**src/rtl/alu_issue_ctrl_if.sv**
```systemverilog
// Handshake bundle between the ALU issue controller, its upstream issuer,
// the execute-stage ALU and the downstream writeback consumer.
interface alu_issue_ctrl_if #(
  parameter int TAG_W = 5
);
  logic             in_valid;
  logic             in_ready;
  logic [3:0]       in_ctrl;
  logic [31:0]      in_srcA;
  logic [31:0]      in_srcB;
  logic [TAG_W-1:0] in_tag;

  logic [3:0]       alu_ctrl;
  logic [31:0]      alu_srcA;
  logic [31:0]      alu_srcB;
  logic [31:0]      alu_result;

  logic             out_valid;
  logic             out_ready;
  logic [31:0]      out_result;
  logic [TAG_W-1:0] out_tag;
  logic             out_err;
  logic             busy;

  modport slave (
    input  in_valid, in_ctrl, in_srcA, in_srcB, in_tag, alu_result, out_ready,
    output in_ready, alu_ctrl, alu_srcA, alu_srcB,
           out_valid, out_result, out_tag, out_err, busy
  );

  modport master (
    output in_valid, in_ctrl, in_srcA, in_srcB, in_tag, alu_result, out_ready,
    input  in_ready, alu_ctrl, alu_srcA, alu_srcB,
           out_valid, out_result, out_tag, out_err, busy
  );
endinterface

```
**src/rtl/alu_issue_ctrl.sv**
```systemverilog
// Issue/collect controller for the execute-stage ALU: registers one op into the
// ALU, waits out the FP adder latency, and queues tagged results toward writeback.
module alu_issue_ctrl #(
  parameter int FP_LAT = 3,
  parameter int TAG_W  = 5,
  parameter int DEPTH  = 4
) (
  input  logic            clock,
  input  logic            reset_n,
  alu_issue_ctrl_if.slave bus
);

  localparam int PTR_W = (DEPTH > 1) ? $clog2(DEPTH) : 1;
  localparam int CNT_W = PTR_W + 1;
  localparam int LAT_W = (FP_LAT > 1) ? $clog2(FP_LAT) : 1;
  localparam logic [3:0] OP_FADD = 4'd2;

  typedef enum logic [1:0] {IDLE, EXEC, FP_WAIT} state_e;

  typedef struct packed {
    logic             err;
    logic [TAG_W-1:0] tag;
    logic [31:0]      res;
  } entry_t;

  state_e           state_q, state_d;
  logic [LAT_W-1:0] lat_cnt_q, lat_cnt_d;
  logic [3:0]       alu_ctrl_q, alu_ctrl_d;
  logic [31:0]      src_a_q, src_a_d;
  logic [31:0]      src_b_q, src_b_d;
  logic [TAG_W-1:0] tag_q, tag_d;
  logic             err_q, err_d;
  logic [PTR_W-1:0] wr_ptr_q, wr_ptr_d;
  logic [PTR_W-1:0] rd_ptr_q, rd_ptr_d;
  logic [CNT_W-1:0] count_q, count_d;

  entry_t           fifo_mem [DEPTH];
  entry_t           head;

  logic             fp_op, legal_op;
  logic             in_ready, out_valid, accept, push, pop;
  logic [CNT_W:0]   occupancy;

  assign fp_op    = (bus.in_ctrl == OP_FADD);
  assign legal_op = (bus.in_ctrl == 4'd1) || (bus.in_ctrl >= 4'd4 && bus.in_ctrl <= 4'd9);

  // An op sitting in the ALU already owns a FIFO slot, so it counts toward fullness.
  assign occupancy = {1'b0, count_q} + {{CNT_W{1'b0}}, (state_q != IDLE)};
  assign in_ready  = (state_q != FP_WAIT) && (occupancy < (CNT_W+1)'(DEPTH));
  assign out_valid = (count_q != '0);
  assign accept    = bus.in_valid && in_ready;
  assign pop       = out_valid && bus.out_ready;
  assign push      = (state_q == EXEC) || (state_q == FP_WAIT && lat_cnt_q == '0);

  always_comb begin
    // NOTE: every signal gets its hold value first so no path leaves it unassigned (no latch).
    state_d    = state_q;
    lat_cnt_d  = lat_cnt_q;
    alu_ctrl_d = alu_ctrl_q;
    src_a_d    = src_a_q;
    src_b_d    = src_b_q;
    tag_d      = tag_q;
    err_d      = err_q;

    unique case (state_q)
      IDLE: ;
      EXEC: begin
        state_d    = IDLE;
        alu_ctrl_d = 4'd0;
      end
      FP_WAIT: begin
        if (lat_cnt_q == '0) begin
          state_d    = IDLE;
          alu_ctrl_d = 4'd0;
        end else begin
          lat_cnt_d = lat_cnt_q - LAT_W'(1);
        end
      end
      default: state_d = IDLE;
    endcase

    // Accept only happens in IDLE/EXEC, so it overrides the EXEC retirement above.
    if (accept) begin
      state_d    = fp_op ? FP_WAIT : EXEC;
      lat_cnt_d  = LAT_W'(FP_LAT - 1);
      alu_ctrl_d = (fp_op || legal_op) ? bus.in_ctrl : 4'd0;
      err_d      = !(fp_op || legal_op);
      src_a_d    = bus.in_srcA;
      src_b_d    = bus.in_srcB;
      tag_d      = bus.in_tag;
    end
  end

  always_comb begin
    wr_ptr_d = wr_ptr_q + PTR_W'(push);
    rd_ptr_d = rd_ptr_q + PTR_W'(pop);
    count_d  = count_q + CNT_W'(push) - CNT_W'(pop);
  end

  // NOTE: sequential state uses non-blocking assignments so all flops update together.
  always_ff @(posedge clock or negedge reset_n) begin
    if (!reset_n) begin
      state_q    <= IDLE;
      lat_cnt_q  <= '0;
      alu_ctrl_q <= 4'd0;
      src_a_q    <= '0;
      src_b_q    <= '0;
      tag_q      <= '0;
      err_q      <= 1'b0;
      wr_ptr_q   <= '0;
      rd_ptr_q   <= '0;
      count_q    <= '0;
    end else begin
      state_q    <= state_d;
      lat_cnt_q  <= lat_cnt_d;
      alu_ctrl_q <= alu_ctrl_d;
      src_a_q    <= src_a_d;
      src_b_q    <= src_b_d;
      tag_q      <= tag_d;
      err_q      <= err_d;
      wr_ptr_q   <= wr_ptr_d;
      rd_ptr_q   <= rd_ptr_d;
      count_q    <= count_d;
    end
  end

  // NOTE: storage is not reset; the head outputs are masked by out_valid instead.
  always_ff @(posedge clock) begin
    if (push) begin
      fifo_mem[wr_ptr_q] <= '{err: err_q, tag: tag_q, res: bus.alu_result};
    end
  end

  assign head = fifo_mem[rd_ptr_q];

  assign bus.in_ready   = in_ready;
  assign bus.alu_ctrl   = alu_ctrl_q;
  assign bus.alu_srcA   = src_a_q;
  assign bus.alu_srcB   = src_b_q;
  assign bus.out_valid  = out_valid;
  assign bus.out_result = out_valid ? head.res : '0;
  assign bus.out_tag    = out_valid ? head.tag : '0;
  assign bus.out_err    = out_valid && head.err;
  assign bus.busy       = (state_q != IDLE) || out_valid;

endmodule

```
**src/flat_wrapper.sv**
```systemverilog
// flat-port wrapper written by rule: the top's interface ports become plain ports
module alu_issue_ctrl_flat 
#(
  parameter int FP_LAT = 3,
  parameter int TAG_W  = 5,
  parameter int DEPTH  = 4
)
  (clock, reset_n, bus_in_valid, bus_in_ctrl, bus_in_srcA, bus_in_srcB, bus_in_tag, bus_alu_result, bus_out_ready, bus_in_ready, bus_alu_ctrl, bus_alu_srcA, bus_alu_srcB, bus_out_valid, bus_out_result, bus_out_tag, bus_out_err, bus_busy);
  alu_issue_ctrl_if #(.TAG_W(TAG_W)) bus_i ();
  input  logic clock;
  input  logic reset_n;
  input wire logic [$bits(bus_i.in_valid)-1:0] bus_in_valid;
  input wire logic [$bits(bus_i.in_ctrl)-1:0] bus_in_ctrl;
  input wire logic [$bits(bus_i.in_srcA)-1:0] bus_in_srcA;
  input wire logic [$bits(bus_i.in_srcB)-1:0] bus_in_srcB;
  input wire logic [$bits(bus_i.in_tag)-1:0] bus_in_tag;
  input wire logic [$bits(bus_i.alu_result)-1:0] bus_alu_result;
  input wire logic [$bits(bus_i.out_ready)-1:0] bus_out_ready;
  output wire logic [$bits(bus_i.in_ready)-1:0] bus_in_ready;
  output wire logic [$bits(bus_i.alu_ctrl)-1:0] bus_alu_ctrl;
  output wire logic [$bits(bus_i.alu_srcA)-1:0] bus_alu_srcA;
  output wire logic [$bits(bus_i.alu_srcB)-1:0] bus_alu_srcB;
  output wire logic [$bits(bus_i.out_valid)-1:0] bus_out_valid;
  output wire logic [$bits(bus_i.out_result)-1:0] bus_out_result;
  output wire logic [$bits(bus_i.out_tag)-1:0] bus_out_tag;
  output wire logic [$bits(bus_i.out_err)-1:0] bus_out_err;
  output wire logic [$bits(bus_i.busy)-1:0] bus_busy;
  assign bus_i.in_valid = bus_in_valid;
  assign bus_i.in_ctrl = bus_in_ctrl;
  assign bus_i.in_srcA = bus_in_srcA;
  assign bus_i.in_srcB = bus_in_srcB;
  assign bus_i.in_tag = bus_in_tag;
  assign bus_i.alu_result = bus_alu_result;
  assign bus_i.out_ready = bus_out_ready;
  assign bus_in_ready = bus_i.in_ready;
  assign bus_alu_ctrl = bus_i.alu_ctrl;
  assign bus_alu_srcA = bus_i.alu_srcA;
  assign bus_alu_srcB = bus_i.alu_srcB;
  assign bus_out_valid = bus_i.out_valid;
  assign bus_out_result = bus_i.out_result;
  assign bus_out_tag = bus_i.out_tag;
  assign bus_out_err = bus_i.out_err;
  assign bus_busy = bus_i.busy;
  alu_issue_ctrl #(.FP_LAT(FP_LAT), .TAG_W(TAG_W), .DEPTH(DEPTH)) u_core (.clock(clock), .reset_n(reset_n), .bus(bus_i));
endmodule
```
**config.mk**
```make
export PLATFORM = ihp-sg13g2
export DESIGN_NAME = alu_issue_ctrl_flat
export DESIGN_NICKNAME = d
export VERILOG_FILES = /design/src/rtl/alu_issue_ctrl_if.sv /design/src/rtl/alu_issue_ctrl.sv /design/src/flat_wrapper.sv
export SDC_FILE = /design/constraint.sdc
export NUM_CORES = 1
export LEC_CHECK = 0
export ABC_AREA = 1
export BUFFER_PORTS_ARGS = -buffer_cell sg13g2_buf_1
export CAP_MARGIN = 20
export CELL_PAD_IN_SITES_DETAIL_PLACEMENT = 0
export CELL_PAD_IN_SITES_GLOBAL_PLACEMENT = 1
export CORE_MARGIN = 20
export CORE_UTILIZATION = 46
export CTS_BUF_LIST = sg13g2_buf_8
export DETAILED_ROUTE_END_ITERATION = 16
export GPL_TIMING_DRIVEN = 0
export PLACE_DENSITY = 0.83
export SYNTH_ARGS = -nofsm -noshare
export SYNTH_HDL_FRONTEND = slang
export SYNTH_SLANG_ARGS = --single-unit
```
**constraint.sdc**
```tcl
create_clock -name clock -period 1.3 [get_ports clock]
set_input_delay 0.13 -clock clock [delete_from_list [all_inputs] [get_ports clock]]
set_output_delay 0.13 -clock clock [all_outputs]
set_load 0.03 [all_outputs]
```
* Word level (Yosys, flattened, before mapping)
Memories as Yosys holds them, arrays and structs flattened.
Cells that the tools add are included.
** Word-level totals
- Flip-flop bits (word level) :: 85
- Bits in latches :: 0
- RAM bits :: 152
- ROM bits :: 0
- Input port bits :: 109
- Memories kept :: 1
** Cells by class
- $add $sub $neg :: 6
- Multipliers :: 0
- Div/mod/pow operators :: 0
- $lt $le $gt $ge :: 3
- Eq/ne operators :: 8
- Shift operators :: 0
- Multiplexer cells :: 15
- Bitwise gates (word level) :: 0
- Reductions and logical operators :: 20
** Memory list
- u_core.fifo_mem :: depth 4, width 38, rd ports 1, clocked after Yosys merged registers in 0, write ports 1, line alu_issue_ctrl.sv:37 : entry_t fifo_mem [DEPTH];
** Operators with widths (count)
- 2-to-1 mux 32 bit :: 1
- 2-to-1 mux 2 bit :: 6
- 2-to-1 mux 4 bit :: 3
- case mux 4 bit (2 select lines) :: 1
- logical AND 1 bit :: 6
- AND reduction 2 bit :: 3
- nonzero test 3 bit :: 2
- 2-to-1 mux 5 bit :: 1
- adder 2 x 1 -> 2 bit :: 2
- adder 3 x 1 -> 4 bit :: 1
- == test 4 x 1 -> 1 bit (second input constant) :: 1
- == test 4 x 2 -> 1 bit (second input constant) :: 1
- greater-or-equal comparator 4 x 3 -> 1 bit (second input constant) :: 1
- less-or-equal comparator 4 bit (second input constant) :: 1
- zero test 2 bit :: 2
- logical OR 1 bit :: 4
- < comparator 4 x 3 -> 1 bit (second input constant) :: 1
- != test 2 x 1 -> 1 bit (second input constant) :: 2
- case mux 2 bit (2 select lines) :: 1
- nonzero test 2 bit :: 2
- adder 3 x 1 -> 3 bit :: 1
- != test 3 x 2 -> 1 bit (second input constant) :: 1
- subtractor 3 x 1 -> 3 bit :: 1
- == test 2 x 1 -> 1 bit (second input constant) :: 1
- other kinds (5) :: 6

* Logic depth before layout (Yosys ltp)
Gate-level depths: netlist of the first run.
- Depth in word-level cells :: 7
- Depth in mapped cells :: 10
- Depth with buffers taken out :: 9

* Worst setup path after synthesis of the first run
No wires, ideal clock.
- Path kind :: flip-flop to output port
- From :: register u_core.rd_ptr_q[0]
- To :: output port bus_out_result[10]
- Arrival :: 0.858 ns
- Required time :: 1.170 ns
- Slack :: 0.312 ns
- Stages on the path, launching flop included :: 8
- Buffers on the path :: 3
- Cell sequence :: dfrbpq_1 buf_1 inv_2 buf_2 buf_2 nand2b_1 nand3_1 a21oi_1
** On the way
- Cells in the longest elaborated chain, start to end :: 2
** RTL lines
- from (decl) :: line alu_issue_ctrl.sv:34 : logic [PTR_W-1:0] rd_ptr_q, rd_ptr_d;
- from (signal assigned) :: line alu_issue_ctrl.sv:122 : rd_ptr_q <= rd_ptr_d;
- memory read (4 x 38 bit)
- 2-to-1 mux 32 bit :: line alu_issue_ctrl.sv:141 : assign bus.out_result = out_valid ? head.res : '0;
- to (decl) :: line flat_wrapper.sv:24 : output wire logic [$bits(bus_i.out_result)-1:0] bus_out_result;
Every way passes these cells.

* Worst setup path after layout of the first run
- From :: register u_core.rd_ptr_q[0]
- To :: output port bus_out_result[6]
The elaborated chain is that of the path after synthesis.

==> results of run 1 <==
[layout make-up]
cell class | instances | area (µm²) | area share
flip-flops and latches | 237 | 11620 | 0.4542
multi-input cells | 669 | 6559 | 0.2564
repair buffers | 322 | 3598 | 0.1406
plain buffers | 70 | 1188 | 0.04645
tie cells | 152 | 1103 | 0.04312
clock buffers | 42 | 990.7 | 0.03872
inverters | 93 | 524.4 | 0.02049
[synthesized netlist by cell type]
cell and n:
buf_1 21, mux2_1 64, nand2_1 163, buf_8 20, nor2b_1 4, xnor2_1 5, and2_1 1, a21oi_1 85
a21o_1 1, dfrbpq_1 237, nand3b_1 3, nor3_2 2, nor3_1 1, nand2_2 2, nor2_2 1, tiehi 1
xor2_1 2, buf_4 10, nor2_1 16, buf_2 24, o21ai_1 196, nand3_1 46, nand2b_1 77, inv_2 2
inv_4 1, inv_1 90
[stage by stage]
stage                     setup TNS (ns)  hold WS (ns)
after floorplan                        0        0.2270
after global placement            -85.78        0.2700
after detailed placement          -34.22        0.2744
after CTS                         -2.104      0.001711
after global routing              -5.119      0.001053
final                             -1.263       0.03017
[logic make-up (layout without fill, tap and decap cells)]
family | after synthesis | count (layout) | synth area share
other | 1 | 152 | 0.0003719
buffers and inverters | 168 | 527 | 0.07697
xor gates and xnor gates | 7 | 7 | 0.005206
AOI/OAI and AO/OA | 282 | 282 | 0.1313
muxes | 64 | 64 | 0.05950
and+or+nand+nor | 316 | 316 | 0.1318
DFF | 237 | 237 | 0.5949
[power breakdown]
part	total, µW	internal [µW]	switching [µW]
combinational	13900	6480	7450
clock	4200	2380	1820
sequential	15900	14800	1130
total	34100	23700	10400
[worst max-delay path: stages, from the launching register on]
cell	delay, ns
dfrbpq_2	0.21
inv_4	0.05
buf_2	0.09
buf_1	0.08
buf_8	0.08
buf_8	0.09
a21oi_1	0.07
o21ai_1	0.07
a21oi_1	0.08
buf_2	0.13
[flip-flops by register name, summed over array words and instances (netlist names)]
register and flops:
u_core.rd_ptr_q 2, u_core.bus.alu_ctrl 4, u_core.count_q 3, u_core.lat_cnt_q 2, u_core.state_q 2, u_core.wr_ptr_q 2
u_core.bus.alu_srcA 32, u_core.err_q 1, u_core.fifo_mem 152, u_core.tag_q 5, u_core.bus.alu_srcB 32
[cell usage in the layout (no fill, tap or decap)]
master	n
buf_2	50
xnor2_1	5
nand2b_1	77
dfrbpq_1	231
nor2_2	2
inv_2	1
dfrbpq_2	6
inv_4	3
and2_1	1
nor2_1	15
nand2_1	163
buf_16	10
xor2_1	2
nor3_2	2
buf_4	36
mux2_1	64
nand3b_1	3
buf_8	116
nor3_1	1
o21ai_1	196
tiehi	152
nand3_1	46
buf_1	222
inv_1	89
a21oi_1	56
a21o_1	1
nor2b_1	4
a21oi_2	29
nand2_2	2
[worst max path at each step]
stage                             from                       to  cells past startpoint
global placement               reset_n  u_core.bus.alu_srcB[13]                      1
detailed placement  u_core.rd_ptr_q[0]       bus_out_result[30]                      9
floorplan           u_core.rd_ptr_q[0]       bus_out_result[10]                      7
finish              u_core.rd_ptr_q[0]        bus_out_result[6]                      9
CTS                 u_core.rd_ptr_q[0]       bus_out_result[30]                      8
global route        u_core.rd_ptr_q[0]           bus_out_tag[3]                      9
[timing repair]
action / 4_1_cts / 5_1_grt
endpoints found under the setup margin: 148 / 190
pin swaps: 44 / 32
setup buffers: 10 / 12
gates resized for setup: 205 / 104
[layer usage]
layer   part of all wire  wire, µm  vias up  track usage
Metal1                 -         -     4615            -
Metal5                 0         0        -            0
Metal3              0.47     21110      129       0.1653
Metal4             0.016       735        0     0.001220
Metal2              0.51     22880     3901       0.2219
==> results.txt, run 1 <==
GP Congestion -> 0.6164
final worst slack -> -0.07836 ns
Syn-to-layout area delta -> 31.09%
Root Driver -> buf_8
Setup Skew -> 0.005316 ns
initial antenna violation count -> 0
Max Buffers Root-to-Sink -> 3
hold path endpoint -> u_core.tag_q[3]
reg2reg start -> u_core.state_q[1]
core area -> 0.04116 mm²
worst setup path class -> register to output pin
row count -> 53
Iter 0 DRT Violations -> 345
total power -> 34060 µW
CP startpoint kind -> register
Fmax -> 725.5 MHz
drt wl/cell -> 28.22 µm
share of cells above drive strength 1 -> 0.1621
max-fanout violation count -> 0
Inst Count DP -> 1526
pwr/cell area -> 1331 mW/mm²
Starting Density -> 0.4742
vias per cell -> 5.454
CP Max Fanout -> 8
Setup crit end kind -> output pin
ANT nets after route -> 0
min-delay src -> bus_in_tag[3]
Worst EP required -> 1.17 ns
GRT Total Usage -> 0.09578
clk slew on worst S/H paths -> 0.03 ns
largest net degree at the start of global routing -> 9
CP Data Arrival Time -> 1.25 ns
largest cells by area after synthesis -> dfrbpq_1 (59%), o21ai_1 (9.1%), nand2_1 (6.1%)
Slew @ Worst Pin -> 0.2980 ns
# IOs -> 218
First-pass DRT Iterations -> 4
DP Wirelength -> 34650 µm
post-synthesis instance area -> 0.01952 mm²
Leak -> 1.166 µW
Final Cycle Share -> 1.060
failing checks -> negative setup slack
worst skew pair latency -> 0.27 ns
DRC -> 0
biggest area consumer among synthesized cells -> dfrbpq_1
RR Endpoint -> u_core.bus.alu_srcB[27]
vias in the first global route -> 9256
total number of vias -> 8645
Avg Cell Area, Syn -> 18.16 µm²
H-tree depth -> 3
TritonCTS clock tree -> built
GR Overflow Total -> 0
status -> finished, violations left
fin crit period -> 1.378 ns
Seq cells post-synth -> 237
fin nets -> 1693
Die Height -> 246.0 µm
maximum vdd drop -> 17680 µV
Cells after Synth -> 1075
final cell count without fillers -> 1585
RSZ-0062 raised after global routing -> yes
CTS sink cnt -> 237
Antenna Cells -> 0
cts hold-fix bufs -> 0
final core utilization -> 0.6216
top-area cell type share of the netlist area -> 0.5949
sequential fraction of the synthesis area -> 0.5949
Final Routed Wirelength -> 44730 µm
post-route design area -> 0.02558 mm²
cells on worst reg2reg path -> 9
Final Hold Fails -> 0
Ys Warns -> 1
post-synth cell types -> 26
TAP cells -> 0
relative slew slack -> 0.8811
die width -> 246.0 µm
reg2reg setup slack -> 0.05 ns
IO Port Bufs -> 217
fill count -> 2069
Setup WS pre-CTS -> -0.3796 ns
first-pass GRT wire length -> 66340 µm
Slew Limit Fails -> 0
Area after DPL -> 0.02279 mm²
die area -> 0.06051 mm²
Hold Path Class -> primary input to register
Num CTS Buffers -> 39
setup violators final -> 33
Hold Path Depth -> 3
Max Cap Violations -> 0
(Power assumes the default switching activity.)
==> run 2: changes to the inputs <==
--- a/config.mk
+++ b/config.mk
@@ -10,12 +10,13 @@
 export CAP_MARGIN = 20
 export CELL_PAD_IN_SITES_DETAIL_PLACEMENT = 0
 export CELL_PAD_IN_SITES_GLOBAL_PLACEMENT = 1
-export CORE_MARGIN = 20
+export CORE_MARGIN = 24
 export CORE_UTILIZATION = 46
 export CTS_BUF_LIST = sg13g2_buf_8
 export DETAILED_ROUTE_END_ITERATION = 16
 export GPL_TIMING_DRIVEN = 0
 export PLACE_DENSITY = 0.83
+export SLEW_MARGIN = 20
 export SYNTH_ARGS = -nofsm -noshare
 export SYNTH_HDL_FRONTEND = slang
 export SYNTH_SLANG_ARGS = --single-unit
==> run 2 against run 1 <==
Compared with the run above:
- the run still ends with negative setup slack unresolved
- design area is 1.2% higher
- combinational power increased by 4%
- global-route usage is 0.42 points lower
- via count up 0.50%
- non-clock buffer count grew 10
- clock power up 1%
- sequential power about the same
==> results.txt, run 2 (synthesis gave the netlist of run 1 again) <==
status -> finished, violations left
failing checks -> negative setup slack
Hold Path Class -> primary input to register
DP Wirelength -> 35570 µm (+2.6%)
Setup Skew -> 0.01349 ns (+0.008174 ns)
Worst path most repeated cell -> buf_8
RSZ-0062 raised after global routing -> yes
largest net degree at the start of global routing -> 9 (unchanged)
Cell Chain, Critical Path -> inv_4 > buf_1 > buf_2 > buf_8 > a21oi_1 > o21ai_1 > a21oi_2 > buf_8
Final Hold Fails -> 0 (unchanged)
share of cells above drive strength 1 -> 0.1699 (+0.007761)
worst skew pair latency -> 0.28 ns (about the same)
Final Routed Wirelength -> 45690 µm (+2.1%)
fin nets -> 1703 (+0.59%)
DRC -> 0 (unchanged)
row count -> 53 (unchanged)
CP Data Arrival Time -> 1.26 ns (about the same)
Top reg by flops -> u_core.fifo_mem
vias per cell -> 5.447 (-0.13%)
GR Overflow Total -> 0 (unchanged)
Iter 0 DRT Violations -> 406 (+18%)
final cell count without fillers -> 1595 (+0.63%)
fin crit period -> 1.393 ns (+0.01512 ns)
fill count -> 2082 (+0.63%)
Antenna Cells -> 0 (unchanged)
CP bufs+invs -> 5 (-1)
worst setup path class -> register to output pin
Setup WS pre-CTS -> -0.3853 ns (-0.005723 ns)
drt wl/cell -> 28.65 µm (+1.5%)
TAP cells -> 0 (unchanged)
H-tree depth -> 3 (unchanged)
Slew Limit Fails -> 0 (unchanged)
most common cell after layout, fill and taps aside -> dfrbpq_1
Setup crit end kind -> output pin
most frequent cells in the layout -> dfrbpq_1 (228), buf_1 (218), o21ai_1 (196), nand2_1 (163), tiehi (152)
Max Buffers Root-to-Sink -> 3 (unchanged)
Max Cap Violations -> 0 (unchanged)
Final Hold Slack -> 0.03028 ns (+0.0001097 ns)
Max stage delay cell, worst path -> dfrbpq_2
IO Port Bufs -> 217 (unchanged)
GRT Total Usage -> 0.09157 (-0.004201)
ANT nets after route -> 0 (unchanged)
core area -> 0.04125 mm² (+0.23%)
first-pass GRT wire length -> 67720 µm (+2.1%)
CP Max Fanout -> 8 (unchanged)
vias in the first global route -> 9290 (+0.37%)
Final Cycle Share -> 1.072 (+0.01163)
Num CTS Buffers -> 39 (unchanged)
Worst EP required -> 1.17 ns (about the same)
Slew @ Worst Pin -> 0.2323 ns (-0.06573 ns)
pwr/cell area -> 1333 mW/mm² (+0.15%)
Root Driver -> buf_8
setup violators final -> 29 (-12%)
Leak -> 1.156 µW (-0.83%)
relative slew slack -> 0.9073 (+0.02621)
GP Congestion -> 0.5853 (-5.0%)
die width -> 254.0 µm (+3.3%)
WL Metal4 -> 671 µm (-8.7%)
routed wl Metal3 -> 21470 µm (+1.7%)
CP delay by family, top -> buffers and inverters
initial antenna violation count -> 0 (unchanged)
Die Height -> 254.0 µm (+3.3%)
TNS Setup -> -0.6396 ns (+0.6236 ns)
die area -> 0.06451 mm² (+6.6%)
total number of vias -> 8688 (+0.50%)
maximum vdd drop -> 24380 µV (+38%)
Starting Density -> 0.4731 (-0.001105)
max reg flops -> 152 (unchanged)
clk slew on worst S/H paths -> 0.03 ns (about the same)
TritonCTS clock tree -> built
Fmax -> 717.6 MHz (-1.1%)
CTS sink cnt -> 237 (unchanged)
Syn-to-layout area delta -> 32.62%
Inst Count DP -> 1526 (unchanged)
max-fanout violation count -> 0 (unchanged)
WL Metal2 -> 23550 µm (+2.9%)
total power -> 34510 µW (+1.3%)
CP startpoint kind -> register
final worst slack -> -0.09349 ns (-0.01512 ns)
Max stage delay on crit path -> 0.22 ns (about the same)
# IOs -> 218 (unchanged)
First-pass DRT Iterations -> 4 (unchanged)
[run 2: cell types whose count changed in the layout (fill, tap and decap cells not counted)]
cell,before,now
buf_16,10,16
buf_4,36,30
dfrbpq_2,6,9
dlygate4sd3_1,0,1
a21oi_1,56,58
buf_1,222,218
a21oi_2,29,27
dfrbpq_1,231,228
buf_8,116,117
buf_2,50,62
[run 2: worst register-to-register path, stage by stage, from the launching register on]
cell and delay [ns]:
dfrbpq_2 0.19, inv_4 0.03, nand2_1 0.05, nand2_2 0.13
nand3_1 0.08, buf_4 0.12, buf_2 0.11, buf_1 0.21
nand2_1 0.12, o21ai_1 0.07
[run 2: metrics by stage]
step,util,cell area (µm²)
floorplan,-,20610
global placement,0.5378,22190
detailed placement,0.5524,22790
CTS,0.6113,25220
global route,0.6274,25880
finish,0.6274,25880
[run 2: power breakdown]
group | switching (µW) | total (µW) | internal, µW
Combinational | 7550 | 14400 | 6810
Sequential | 1110 | 15900 | 14800
Clock | 1850 | 4240 | 2380
[run 2: path summary, 6_finish.rpt]
kind	start	slack, ns	cells past startpoint	endpoint
worst max-delay path	u_core.rd_ptr_q[0]	-0.09	8	bus_out_result[0]
worst min-delay path	bus_in_tag[2]	0.03	3	u_core.tag_q[2]
worst max register to register	u_core.state_q[1]	0.06	9	u_core.fifo_mem[3][21]
worst min register to register	u_core.fifo_mem[0][19]	0.28	2	u_core.fifo_mem[0][19]
max in group asynchronous	reset_n	0.20	5	u_core.bus.alu_srcA[0]
min in group asynchronous	reset_n	0.31	2	u_core.rd_ptr_q[1]
[run 2: timing repair]
item / in CTS / in global routing
endpoints found under the hold margin: 0 / 1
endpoints found under the setup margin: 155 / 194
resized for setup: 237 / 89
hold buffers: 0 / 1
pin swaps: 54 / 39
setup buffers: 20 / 9
[run 2: per-layer routing]
layer | part of all wire | track usage
Metal5 | 0 | 0
Metal4 | 0.015 | 0
Metal3 | 0.47 | 0.1567
Metal2 | 0.52 | 0.2151
[run 2: cell type report]
type                            instances  area, µm²  share of cell area
Sequential cell                       237      11630              0.4492
Multi-Input combinational cell        669       6548              0.2530
Timing Repair Buffer                  330       3805              0.1470
Buffer                                 72       1286             0.04970
Tie cell                              152       1103             0.04262
Clock buffer                           42      990.7             0.03827
Inverter                               93      524.4             0.02026
